$ cat src/rtl/twofish_pkg.sv
// Shared Twofish constants, types and GF(2^8) helper for the key-schedule blocks.
// Build option: define TWOFISH_KEY256_EN for 256-bit keys (four S-words instead of two).
package twofish_pkg;

   typedef logic [7:0] byte_t;

   localparam logic [8:0] RS_POLY  = 9'h14D;
   localparam logic [8:0] MDS_POLY = 9'h169;

   // RS generator g(x) = x^4 + A4 x^3 + 02 x^2 + A4 x + 01; byte k holds the x^k coefficient
   localparam logic [31:0] RS_GEN = 32'hA402A401;

`ifdef TWOFISH_KEY256_EN
   localparam int KEY_W = 256;
`else
   localparam int KEY_W = 128;
`endif
   localparam int NUM_WORDS = KEY_W / 64;

   typedef enum logic [1:0] {
      ST_IDLE,
      ST_RUN,
      ST_DONE
   } state_e;

   function automatic byte_t gf_mul(input byte_t a, input byte_t b, input logic [8:0] poly);
      byte_t acc;
      byte_t sh;
      acc = '0;
      sh  = a;
      for (int k = 0; k < 8; k++) begin
         if (b[k]) acc = acc ^ sh;
         sh = sh[7] ? ({sh[6:0], 1'b0} ^ poly[7:0]) : {sh[6:0], 1'b0};
      end
      return acc;
   endfunction

endpackage

$ cat src/rtl/twofish_rs_keygen_if.sv
// Key-in / S-words-out handshake bundle for twofish_rs_keygen.
// Build option: TWOFISH_KEY256_EN widens the key and adds s2/s3.
interface twofish_rs_keygen_if;
   import twofish_pkg::*;

   logic             key_valid;
   logic             key_ready;
   logic [KEY_W-1:0] key;
   logic             s_valid;
   logic             s_ready;
   logic [31:0]      s0;
   logic [31:0]      s1;
`ifdef TWOFISH_KEY256_EN
   logic [31:0]      s2;
   logic [31:0]      s3;
`endif
   logic             busy;

   modport slave (
      input  key_valid, key, s_ready,
      output key_ready, s_valid, busy, s0, s1
`ifdef TWOFISH_KEY256_EN
      , s2, s3
`endif
   );

   modport master (
      output key_valid, key, s_ready,
      input  key_ready, s_valid, busy, s0, s1
`ifdef TWOFISH_KEY256_EN
      , s2, s3
`endif
   );

endinterface

$ cat src/rtl/twofish_rs_rem.sv
// One RS remainder step: absorb one key byte into a 32-bit remainder modulo g(x).
module twofish_rs_rem
   import twofish_pkg::*;
(
   input  logic [31:0] rem_i,
   input  byte_t       byte_i,
   output logic [31:0] rem_o
);

   byte_t fb;

   assign fb    = rem_i[31:24] ^ byte_i;
   assign rem_o = {rem_i[23:0], 8'h00}
                ^ {gf_mul(fb, RS_GEN[31:24], RS_POLY),
                   gf_mul(fb, RS_GEN[23:16], RS_POLY),
                   gf_mul(fb, RS_GEN[15:8],  RS_POLY),
                   gf_mul(fb, RS_GEN[7:0],   RS_POLY)};

endmodule

$ cat src/rtl/twofish_rs_keygen.sv
// Twofish RS key-schedule: computes the S-words of a key, one byte per word per cycle.
// Build option: TWOFISH_KEY256_EN selects 256-bit keys with four parallel remainder units.
module twofish_rs_keygen
   import twofish_pkg::*;
(
   input  logic               clk,
   input  logic               rst_n,
   twofish_rs_keygen_if.slave bus
);

   state_e           state_q, state_d;
   logic [2:0]       cnt_q, cnt_d;
   logic [KEY_W-1:0] key_q, key_d;
   logic [31:0]      rem_q    [NUM_WORDS];
   logic [31:0]      rem_d    [NUM_WORDS];
   logic [31:0]      rem_step [NUM_WORDS];
   logic [2:0]       byte_idx;

   // Bytes are absorbed highest index first: m_8i+7 on count 0 down to m_8i on count 7
   assign byte_idx = 3'd7 - cnt_q;

   generate
      for (genvar gi = 0; gi < NUM_WORDS; gi++) begin : g_word
         logic [63:0] word_key;
         byte_t       cur_byte;

         assign word_key = key_q[64*gi +: 64];
         assign cur_byte = word_key[{byte_idx, 3'b000} +: 8];

         twofish_rs_rem u_rem (
            .rem_i  (rem_q[gi]),
            .byte_i (cur_byte),
            .rem_o  (rem_step[gi])
         );
      end
   endgenerate

   always_ff @(posedge clk or negedge rst_n) begin
      if (!rst_n) begin
         state_q <= ST_IDLE;
         cnt_q   <= '0;
         key_q   <= '0;
         for (int w = 0; w < NUM_WORDS; w++) rem_q[w] <= '0;
      end else begin
         state_q <= state_d;
         cnt_q   <= cnt_d;
         key_q   <= key_d;
         for (int w = 0; w < NUM_WORDS; w++) rem_q[w] <= rem_d[w];
      end
   end

   always_comb begin
      state_d = state_q;
      cnt_d   = cnt_q;
      key_d   = key_q;
      for (int w = 0; w < NUM_WORDS; w++) rem_d[w] = rem_q[w];

      case (state_q)
         ST_IDLE: begin
            if (bus.key_valid) begin
               state_d = ST_RUN;
               cnt_d   = '0;
               key_d   = bus.key;
               for (int w = 0; w < NUM_WORDS; w++) rem_d[w] = '0;
            end
         end
         ST_RUN: begin
            for (int w = 0; w < NUM_WORDS; w++) rem_d[w] = rem_step[w];
            cnt_d = cnt_q + 3'd1;
            if (cnt_q == 3'd7) state_d = ST_DONE;
         end
         ST_DONE: begin
            // Remainders are left untouched here so the outputs hold under back-pressure
            if (bus.s_ready) state_d = ST_IDLE;
         end
         default: state_d = ST_IDLE;
      endcase
   end

   assign bus.key_ready = (state_q == ST_IDLE);
   assign bus.s_valid   = (state_q == ST_DONE);
   assign bus.busy      = (state_q == ST_RUN);
   assign bus.s0        = rem_q[0];
   assign bus.s1        = rem_q[1];
`ifdef TWOFISH_KEY256_EN
   assign bus.s2        = rem_q[2];
   assign bus.s3        = rem_q[3];
`endif

endmodule

$ cat src/flat_wrapper.sv
// flat-port wrapper written by rule: the top's interface ports become plain ports
module twofish_rs_keygen_flat import twofish_pkg::*;
  (clk, rst_n, bus_key_valid, bus_key, bus_s_ready, bus_key_ready, bus_s_valid, bus_busy, bus_s0, bus_s1);
  twofish_rs_keygen_if bus_i ();
  input  logic clk;
  input  logic rst_n;
  input wire logic [$bits(bus_i.key_valid)-1:0] bus_key_valid;
  input wire logic [$bits(bus_i.key)-1:0] bus_key;
  input wire logic [$bits(bus_i.s_ready)-1:0] bus_s_ready;
  output wire logic [$bits(bus_i.key_ready)-1:0] bus_key_ready;
  output wire logic [$bits(bus_i.s_valid)-1:0] bus_s_valid;
  output wire logic [$bits(bus_i.busy)-1:0] bus_busy;
  output wire logic [$bits(bus_i.s0)-1:0] bus_s0;
  output wire logic [$bits(bus_i.s1)-1:0] bus_s1;
  assign bus_i.key_valid = bus_key_valid;
  assign bus_i.key = bus_key;
  assign bus_i.s_ready = bus_s_ready;
  assign bus_key_ready = bus_i.key_ready;
  assign bus_s_valid = bus_i.s_valid;
  assign bus_busy = bus_i.busy;
  assign bus_s0 = bus_i.s0;
  assign bus_s1 = bus_i.s1;
  twofish_rs_keygen u_core (.clk(clk), .rst_n(rst_n), .bus(bus_i));
endmodule
$ cat config.mk
export PLATFORM = asap7
export DESIGN_NAME = twofish_rs_keygen_flat
export DESIGN_NICKNAME = d
export VERILOG_FILES = /design/src/rtl/twofish_pkg.sv /design/src/rtl/twofish_rs_keygen_if.sv /design/src/rtl/twofish_rs_rem.sv /design/src/rtl/twofish_rs_keygen.sv /design/src/flat_wrapper.sv
export SDC_FILE = /design/constraint.sdc
export NUM_CORES = 1
export LEC_CHECK = 0
export BUFFER_PORTS_ARGS = -buffer_cell BUFx4_ASAP7_75t_R
export CAP_MARGIN = 30
export CORE_ASPECT_RATIO = 0.7
export CORE_MARGIN = 1
export CORE_UTILIZATION = 56
export CORNER = TC
export CTS_BUF_LIST = BUFx8_ASAP7_75t_R
export CTS_CLUSTER_DIAMETER = 10
export DETAILED_ROUTE_END_ITERATION = 8
export PLACE_DENSITY = 0.81
export REMOVE_ABC_BUFFERS = 1
export SKIP_LAST_GASP = 1
export SLEW_MARGIN = 5
export SYNTH_ARGS = -nofsm -noshare
export SYNTH_HDL_FRONTEND = slang
export SYNTH_SLANG_ARGS = --single-unit
$ cat constraint.sdc
# times in ps, capacitances in fF
create_clock -name clk -period 510 [get_ports clk]
set_input_delay 25.5 -clock clk [delete_from_list [all_inputs] [get_ports clk]]
set_output_delay 25.5 -clock clk [all_outputs]
set_load 1 [all_outputs]
==> results of run 1 <==
[worst max-delay path, stage by stage (launching register included)]
cell	delay (ps)
DFFASRHQNx1	64
BUFx3	55
NOR2x1	64
OA211x2	63
AOI211x1	30
XNOR2x2	49
XOR2x2	47
XNOR2x2	40
OAI22x1	14
[stage by stage]
stage | setup WS [ps] | util
2_1_floorplan | -685.1 | -
3_3_place_gp | 66.38 | 0.6772
3_5_place_dp | 57.26 | 0.6772
4_1_cts | 53.13 | 0.7328
5_1_grt | 36.26 | 0.7528
6_report | 49.74 | 0.7528
[layer usage]
| metal | part of all wire | GRT usage | wire [um] | vias to the layer above |
|---|---|---|---|---|
| M1 | - | - | - | 4132 |
| M2 | 0.34 | 0.2988 | 1171 | 6183 |
| M3 | 0.48 | 0.2369 | 1663 | 927 |
| M4 | 0.15 | 0.04436 | 525 | 125 |
| M5 | 0.033 | 0.03030 | 114 | 0 |
| M6 | 0 | 0 | 0 | 0 |
| M7 | 0 | 0 | 0 | - |
[cell usage after synthesis (all sizes together) (12+ instances only)]
master / instances / share of area
OR4: 12 / 0.0082
INV: 128 / 0.038
AO21: 133 / 0.078
OA211: 56 / 0.044
BUF: 65 / 0.035
OAI22: 18 / 0.018
NOR2: 132 / 0.077
DFFASRHQN: 197 / 0.50
AO32: 47 / 0.037
XNOR2: 87 / 0.096
NAND2: 66 / 0.039
[cell type report]
cell class | instances | share of cell area
flip-flops and latches | 197 | 0.3780
multi-input cells | 589 | 0.3215
repair buffers | 418 | 0.1891
tie cells | 197 | 0.04361
inverters | 128 | 0.02856
clock buffers | 18 | 0.01594
well taps | 100 | 0.01476
clock inverters | 14 | 0.008486
[flip-flops by register name (all words and copies together), names as in the netlist]
| signal | cells |
|---|---|
| u_core.bus.s1 | 32 |
| u_core.key_q | 128 |
| u_core.cnt_q | 3 |
| u_core.bus.s0 | 32 |
| u_core.state_q | 2 |
[what timing repair did]
action                    4_1_cts  5_1_grt
hold endpoints to repair      179       96
hold buffers                  134       66
setup buffers                   0        0
[cell families after synthesis]
group / after synthesis
buf+inv: 193
simple gates: 227
compound gates: 268
flops: 197
other cells: 1
xor+xnor: 94
[path summary, 6_finish.rpt]
kind / startpoint / to / slack [ps] / cells past startpoint
min in group asynchronous: rst_n / u_core.key_q[117] / 4 / 4
max reg2reg: u_core.cnt_q[0] / u_core.bus.s0[13] / 50 / 8
min: bus_key[66] / u_core.key_q[66] / 2 / 3
max in group asynchronous: rst_n / u_core.key_q[76] / 390 / 5
max: u_core.cnt_q[0] / u_core.bus.s0[13] / 50 / 8
min reg2reg: u_core.bus.s1[1] / u_core.bus.s1[1] / 56 / 1
==> impl_metrics.csv, run 1 <==
group,metric,value,unit
run_status,status,"finished clean",
layout,mostFrequentLayoutCells,"BUFx2 (200), BUFx4 (197), DFFASRHQNx1 (197), TIEHIx1 (197), AO21x1 (133)",
synthesis,async_flop_share,1.000,
floorplanning,die-height,15.65,um
floorplanning,dieWidth,21.50,um
sta,relSlewSlack,0.2976,
sta,slew_violations,0,
critical_path,path_max_fanout,31,
sta,fmax,2173,MHz
synthesis,ys_types,30,
sta,worst_pin_slew,224.8,ps
floorplanning,die_area,336.6,sq um
layout,antenna_cells,0,
global_routing,grt_max_degree,114,
synthesis,syn_avg_cell_area,0.1522,sq um
floorplanning,ios,199,
sta,hold_viol_final,0,
min_path,hp-class,"input pin to register",
synthesis,syn_area,149.1,sq um
layout,stdcell_area,197.6,sq um
layout,n_fill_cell,1248,
layout,drive_gt1_frac,0.3824,
global_routing,grt_usage,0.1235,
routing,totalWireLength,3.474,mm
routing,ant_nets,0,
critical_path,cp_data_required_time,552,ps
global_routing,grt_pass1_vias,10330,
synthesis,synth-xor-area-share,0.1032,
routing,wire_per_inst,2.092,um
clock_network,numCtsBuffers,17,
synthesis,yosysWarnings,1,
layout,seq_area,74.68,sq um
synthesis,synth_comb_area_leader,"compound AO/OA/AOI/OAI gates",
routing,drtIter0Drc,344,
critical_path,startpoint_type,"register",
sta,clock_skew,5.292,ps
floorplanning,core,262.4,sq um
clock_network,clkTransAtPathRegs,21,ps
routing,vias_per_cell,6.843,
layout,fin_cells,1661,
clock_network,cts.sinks,197,
flow_run,cap_violations,0,
placed_design,gp_congestion,0.5565,
synthesis,synth_compound_area_frac,0.1880,
routing,drc,0,
clock_network,clock_latency,67,ps
sta,tns,0,ps
synthesis,synth-adder-area-share,0,
sta,hold_slack,2.346,ps
clock_network,cts_resized,0,
critical_path,endpoint_kind,"register",
layout,area_growth,32.49,%
placed_design,place_inst,1428,
placed_design,dpl_cell_area,177.7,sq um
sta,setup_viol,0,
floorplanning,start_util,0.5682,
sta,min_period,460.3,ps
sta,rsz0062_at_grt,"no",
synthesis,synthFlopType,"DFFASRHQNx1",
clock_network,cts_root_buf,"BUFx8",
placed_design,dpl.hpwl,2.366,mm
synthesis,seq_area_frac_synth,0.5008,
routing,dr.pass1.iters,4,
routing,vias,11370,
synthesis,synthSimpleGateAreaFrac,0.1347,
layout,mostFrequentLayoutCell,"BUFx2",
synthesis,syn_inst,980,
critical_path,cp_data_arrival_time,502,ps
clock_network,cts.path.max_buffers,2,
clock_network,cts_tree,"built",
floorplanning,num_rows,50,
global_routing,grt_pass1_wl,5.263,mm
layout,multi_input_area,63.53,sq um
placed_design,io_buffers,198,
layout,nNetsFinal,1680,
global_routing,overflow,0,
clock_network,h-tree-depth,4,
critical_path,timing_worst_setup_path_type,"register to register",
sta,finalCritPeriodShare,0.9025,
synthesis,ys_seq_elements,197,
Power of run 1 is left out: the tool's default activity adds up to more than one toggle a clock period on the data nets, which glitch-free logic cannot reach.
==> run 2, diff against run 1 <==
--- a/config.mk
+++ b/config.mk
@@ -20,4 +20,6 @@
 export SLEW_MARGIN = 5
 export SYNTH_ARGS = -nofsm -noshare
 export SYNTH_HDL_FRONTEND = slang
+export SYNTH_HIERARCHICAL = 1
+export SYNTH_MINIMUM_KEEP_SIZE = 0
 export SYNTH_SLANG_ARGS = --single-unit
==> run 2 against run 1 <==
Compared with the run above:
- critical path depth is the same
- die area grew 0.12%
- wire length shrank 1.6%
- global-route usage shrank 0.14 points
- sequential cell count is the same
- setup slack lost 17 ps
- synthesized area grew 0.14%
- cell count shrank 3.7%
- critical path type unchanged
- largest cell class unchanged
==> impl_metrics.csv, run 2 <==
group,metric,value,unit
run_status,status,"finished clean",
pwr,pwr-share-clk,0.084,
floorplanning,core,262.4,sq um
global_routing,grt_usage,0.1221,
routing,wire_per_inst,2.138,um
layout,seq_area,74.68,sq um
global_routing,grt_max_degree,101,
sta,rsz0062_at_grt,"no",
critical_path,endpoint_kind,"register",
critical_path,reg2reg_slack,32,ps
routing,wirelength_m2,1.186,mm
sta,worst_pin_slew,228.5,ps
critical_path,cp_cell_sequence,"BUFx10, OA211x2, OR4x1, XOR2x2, XOR2x2, XNOR2x1, XNOR2x1, AO32x1",
sta,setup_viol,0,
global_routing,grt_pass1_wl,5.228,mm
critical_path,reg2reg_from,"u_core/cnt_q[0]",
critical_path,startpoint_type,"register",
synthesis,synth_compound_area_frac,0.1937,
min_path,hp-class,"input pin to register",
clock_network,cts.path.max_buffers,2,
synthesis,syn_avg_cell_area,0.1574,sq um
min_path,worst_hold_path.endpoint,"u_core/key_q[103]",
synthesis,yosysMostFrequentCell,"DFFASRHQNx1",
sta,setup_ws,32.50,ps
synthesis,synth_comb_area_leader,"compound AO/OA/AOI/OAI gates",
floorplanning,die-height,15.66,um
synthesis,synth.area.top_cells,"DFFASRHQNx1 (50%), AO21x1 (7.7%), NOR2x1 (7.6%)",
sta,slew_violations,0,
synthesis,synth-adder-area-share,0,
clock_network,cts_tree,"built",
floorplanning,ios,199,
sta,tns,0,ps
layout,top_register,"u_core/key_q",
critical_path,cp_slowest_cell,"OA211x2",
routing,vias_per_cell,6.921,
clock_network,cts_root_buf,"BUFx8",
clock_network,cts.sinks,197,
sta,relSlewSlack,0.2858,
critical_path,path_max_fanout,100,
synthesis,ys_types,28,
global_routing,grt_pass1_vias,9951,
floorplanning,num_rows,50,
routing,vias,11070,
synthesis,syn_inst,949,
layout,stdcell_area,192.8,sq um
layout,multi_input_area,61.76,sq um
synthesis,ys_seq_elements,197,
synthesis,yosysWarnings,35,
critical_path,timing_worst_setup_path_type,"register to register",
sta,hold_viol_final,0,
pwr,p_leak,126.9,nW
critical_path,cp_data_required_time,556,ps
layout,n_fill_cell,1250,
clock_network,clkTransAtPathRegs,21,ps
routing,drc,0,
synthesis,synth-xor-area-share,0.08905,
synthesis,synthFlopType,"DFFASRHQNx1",
layout,antenna_cells,0,
routing,wl_m3,1.655,mm
pwr,netSwitchingPower,0.001297,W
placed_design,dpl_cell_area,175.4,sq um
min_path,hold_start,"bus_key[103]",
global_routing,overflow,0,
layout,mostFrequentLayoutCells,"BUFx4 (197), DFFASRHQNx1 (197), TIEHIx1 (197), BUFx2 (175), AO21x1 (132)",
routing,ant_nets,0,
sta,min_period,477.5,ps
layout,drive_gt1_frac,0.3776,
floorplanning,dieWidth,21.52,um
sta,fmax,2094,MHz
synthesis,synth_largest_area_cell,"DFFASRHQNx1",
min_path,min_path_cells,3,
pwr,peakVddDrop,0.008977,V
clock_network,clock_latency,67,ps
sta,clock_skew,5.641,ps
sta,finalCritPeriodShare,0.9363,
routing,drtIter0Drc,498,
layout,largest_reg_flops,128,
synthesis,synthSimpleGateAreaFrac,0.1308,
synthesis,yosysTopAreaCellShare,0.5001,
flow_run,cap_violations,0,
pwr,powerDensity,18220,nW/um^2
placed_design,dpl.hpwl,2.266,mm
layout,area_growth,29.12,%
critical_path,cp_data_arrival_time,524,ps
pwr,p_comb_frac,0.655,
critical_path,r2r_end,"u_core/bus.s0[10]",
floorplanning,die_area,337.0,sq um
synthesis,syn_area,149.3,sq um
floorplanning,start_util,0.5690,
clock_network,post-cts-setup-buffer-count,0,
synthesis,ys_top_cells_by_count,"DFFASRHQNx1 (197), AO21x1 (132), NOR2x1 (130), INVx1 (113), XNOR2x2 (68)",
placed_design,gp_congestion,0.5536,
pwr,p_sw_frac,0.3694,
layout,nNetsFinal,1618,
critical_path,ff2ff_path_depth,8,
routing,wl_m4,473,um
routing,dr.pass1.iters,4,
critical_path,worst_path_largest_cell_delay,76,ps
placed_design,io_buffers,198,
clock_network,h-tree-depth,4,
clock_network,numCtsBuffers,17,
pwr,p_seq_frac,0.261,
placed_design,place_ws,48.08,ps
synthesis,seq_area_frac_synth,0.5001,
pwr,p_int,0.002215,W
routing,totalWireLength,3.418,mm
synthesis,async_flop_share,1.000,
run 2: cell type report:
| class | instances | area share |
|---|---|---|
| clock inverter | 14 | 0.005596 |
| sequential | 197 | 0.3873 |
| multi-input combinational | 567 | 0.3203 |
| tie | 197 | 0.04469 |
| inverter | 114 | 0.02609 |
| clock buffer | 18 | 0.01633 |
| tap | 100 | 0.01512 |
| timing repair buffer | 392 | 0.1845 |
run 2: repair_timing:
item,4_1_cts,5_1_grt
hold endpoints to repair,182,66
resized for setup,0,0
hold buffers,148,27
run 2: power groups by stage:
stage	clock network, W	logic (W)	registers [W]
finish	0.000296	0.00230	0.000916
global route	0.000309	0.00240	0.000926
detailed placement	0	0.00226	0.000926
CTS	0.000299	0.00229	0.000915
global placement	0	0.00223	0.000923
floorplan	0	0.00196	0.000956
run 2: critical path: cells and delay by family (launching register included):
family | cells | cell delay [ps]
DFF | 1 | 70
xor gates and xnor gates | 4 | 130
buffers and inverters | 1 | 47
AOI/OAI and AO/OA | 2 | 103
and+or+nand+nor | 1 | 40
run 2: per-stage QoR:
| step | instances | power (W) | hold slack (ps) | util |
|---|---|---|---|---|
| finish | 1599 | 0.003513 | 2.551 | 0.7347 |
| global route | 1599 | 0.003631 | -0.9716 | 0.7347 |
| CTS | 1571 | 0.003503 | 0.04089 | 0.7255 |
| detailed placement | 1391 | 0.003187 | 57.82 | 0.6683 |
| global placement | 1391 | 0.003156 | 57.67 | 0.6683 |
| floorplan | 1075 | 0.002917 | 4.337 | - |
run 2: worst max-delay path by stage:
stage,cells after the start,start,slack (ps),endpoint
after detailed placement,8,u_core/cnt_q[2],48,u_core/bus.s1[10]
after CTS,8,u_core/cnt_q[2],46,u_core/bus.s1[10]
after global placement,8,u_core/cnt_q[2],60,u_core/bus.s1[26]
final,8,u_core/cnt_q[0],32,u_core/bus.s0[10]
after global routing,8,u_core/cnt_q[2],31,u_core/bus.s1[10]
after floorplan,3,u_core/state_q[1],-729,u_core/key_q[0]
run 2: layer usage:
| metal | track usage | vias to the layer above | share of wire |
|---|---|---|---|
| M7 | 0 | - | 0 |
| M5 | 0.02725 | 0 | 0.030 |
| M2 | 0.3014 | 6010 | 0.35 |
| M4 | 0.04588 | 124 | 0.14 |
| M1 | - | 4030 | - |
| M3 | 0.2298 | 902 | 0.48 |
| M6 | 0 | 0 | 0 |
run 2: cells by family after synthesis:
logic type	after synthesis
other	1
buffers and inverters	184
AND/OR/NAND/NOR	220
XOR/XNOR	82
flip-flops	197
AO/OA/AOI/OAI	265
(Power assumes the default switching activity.)
==> run 3, diff against run 2 <==
==> constraint.sdc (replaced) <==
# times in ps, capacitances in fF
create_clock -name clk -period 550 [get_ports clk]
set_input_delay 27.5 -clock clk [delete_from_list [all_inputs] [get_ports clk]]
set_output_delay 27.5 -clock clk [all_outputs]
set_load 1 [all_outputs]
==> run 3 against run 2 <==
Compared with the run above:
- die area unchanged
- first-iteration DRC count fell by 11%
- wire length shrank 1.1%
- fmax is 2.9% higher
- sequential cell count unchanged
- total power fell by 7.4%
- sequential share of layout area barely moved
- largest cell class unchanged
==> impl_metrics.csv, run 3 (same netlist as run 2, synthesis figures left out) <==
group,metric,value,unit
placed_design,io_buffers,198,
flow_run,cap_violations,0,
critical_path,r2r_end,"u_core/bus.s1[10]",
routing,dr.pass1.iters,4,
critical_path,reg2reg_from,"u_core/cnt_q[0]",
min_path,worst_hold_path.endpoint,"u_core/key_q[77]",
pwr,p_leak,126.0,nW
clock_network,clock_latency,69,ps
sta,tns,0,ps
floorplanning,dieWidth,21.52,um
routing,vias_per_cell,6.943,
global_routing,grt_pass1_wl,5.144,mm
critical_path,reg2reg_slack,86,ps
layout,drive_gt1_frac,0.3811,
global_routing,overflow,0,
critical_path,cp_data_arrival_time,512,ps
clock_network,cts.path.max_buffers,2,
floorplanning,start_util,0.5690,
layout,top_register,"u_core/key_q",
min_path,min_path_cells,3,
layout,area_growth,29.13,%
routing,totalWireLength,3.382,mm
placed_design,gp_congestion,0.5536,
sta,relSlewSlack,0.06182,
clock_network,clkTransAtPathRegs,23,ps
sta,finalCritPeriodShare,0.8438,
layout,n_fill_cell,1203,
sta,fmax,2155,MHz
min_path,hold_start,"bus_key[77]",
critical_path,cp_data_required_time,598,ps
sta,rsz0062_at_grt,"no",
floorplanning,ios,199,
critical_path,path_max_fanout,100,
pwr,powerDensity,16870,nW/um^2
clock_network,cts_root_buf,"BUFx8",
clock_network,cts_tree,"built",
min_path,hp-class,"input pin to register",
layout,largest_reg_flops,128,
layout,antenna_cells,0,
run_status,status,"finished clean",
clock_network,numCtsBuffers,17,
critical_path,endpoint_kind,"register",
floorplanning,num_rows,50,
floorplanning,die-height,15.66,um
routing,vias,11150,
clock_network,h-tree-depth,4,
routing,drc,0,
global_routing,grt_pass1_vias,9998,
placed_design,dpl_cell_area,175.0,sq um
sta,setup_viol,0,
global_routing,grt_usage,0.1194,
global_routing,grt_max_degree,104,
sta,slew_violations,0,
routing,ant_nets,0,
routing,drtIter0Drc,443,
sta,hold_viol_final,0,
sta,worst_pin_slew,300.2,ps
critical_path,timing_worst_setup_path_type,"register to register",
sta,clock_skew,7.684,ps
placed_design,dpl.hpwl,2.289,mm
routing,wire_per_inst,2.106,um
layout,nNetsFinal,1625,
layout,stdcell_area,192.8,sq um
clock_network,cts.sinks,197,
critical_path,startpoint_type,"register",
sta,min_period,464.1,ps
layout,mostFrequentLayoutCells,"BUFx4 (197), DFFASRHQNx1 (197), TIEHIx1 (197), BUFx2 (184), AO21x1 (132)",
pwr,peakVddDrop,0.007018,V
floorplanning,core,262.4,sq um
floorplanning,die_area,337.0,sq um
layout,final_util,0.7347,
critical_path,ff2ff_path_depth,9,
==> run 3: cell count changes in the layout (fill, tap and decap cells not counted) <==
cell | before | now
CKINVDCx5p33 | 0 | 1
BUFx24 | 1 | 0
INVx5 | 2 | 1
INVx2 | 5 | 7
INVx1 | 114 | 113
BUFx3 | 11 | 12
BUFx6f | 4 | 5
INVx6 | 2 | 1
BUFx2 | 175 | 184
BUFx10 | 3 | 0
==> run 3: power by group <==
part | switching [W] | internal (W) | leakage (nW) | total, W
combinational | 0.000917 | 0.00121 | 87.4 | 0.00213
sequential | 0.000134 | 0.000716 | 33.2 | 0.000851
clock | 0.000152 | 0.000121 | 5.41 | 0.000273
total | 0.00120 | 0.00205 | 126 | 0.00325
==> run 3: how the worst max path moves through the flow <==
stage / from / endpoint / slack (ps) / cells past startpoint
2_1_floorplan: u_core/state_q[1] / u_core/key_q[0] / -689 / 3
3_3_place_gp: u_core/cnt_q[2] / u_core/bus.s1[26] / 100 / 8
3_5_place_dp: u_core/cnt_q[2] / u_core/bus.s1[10] / 91 / 8
4_1_cts: u_core/cnt_q[2] / u_core/bus.s1[10] / 89 / 8
5_1_grt: u_core/cnt_q[2] / u_core/bus.s1[10] / 76 / 8
6_report: u_core/cnt_q[0] / u_core/bus.s1[10] / 86 / 9
==> run 3: per-layer routing <==
metal	global-route usage	wire [um]
M5	0.02665	112
M2	0.2925	1173
M4	0.04285	472
M3	0.2276	1623
M7	0	0
M6	0	0
==> run 3: what timing repair did <==
action / in CTS / in global routing
endpoints found under the hold margin: 164 / 59
hold buffers: 130 / 54
gates resized for setup: 0 / 0
setup buffers: 0 / 0
==> run 3: cell type report <==
| cell class | instances | area (sq um) | share of cell area |
|---|---|---|---|
| tie | 197 | 8.617 | 0.04469 |
| sequential | 197 | 74.68 | 0.3873 |
| inverter | 114 | 5.030 | 0.02609 |
| timing repair buffer | 399 | 35.41 | 0.1837 |
| multi-input combinational | 567 | 61.76 | 0.3203 |
| clock buffer | 18 | 3.149 | 0.01633 |
| clock inverter | 14 | 1.254 | 0.006503 |
| tap | 100 | 2.916 | 0.01512 |
==> run 3: critical path: stages, from the launching register on <==
cell	delay, ps
DFFASRHQNx1	68
BUFx6f	66
NAND2x1	17
OA211x2	44
OR4x1	43
XNOR2x2	39
XOR2x2	48
XNOR2x1	32
XNOR2x1	27
AO32x1	26
==> run 3: metrics by stage <==
step	total power (W)	worst slack [ps]	hold WS, ps	instances
floorplan	0.002720	-689.2	6.337	1075
global placement	0.002920	100.2	59.65	1390
detailed placement	0.002956	90.65	59.83	1390
CTS	0.003243	88.93	1.693	1552
global route	0.003360	75.83	-0.2844	1606
finish	0.003253	85.89	1.710	1606
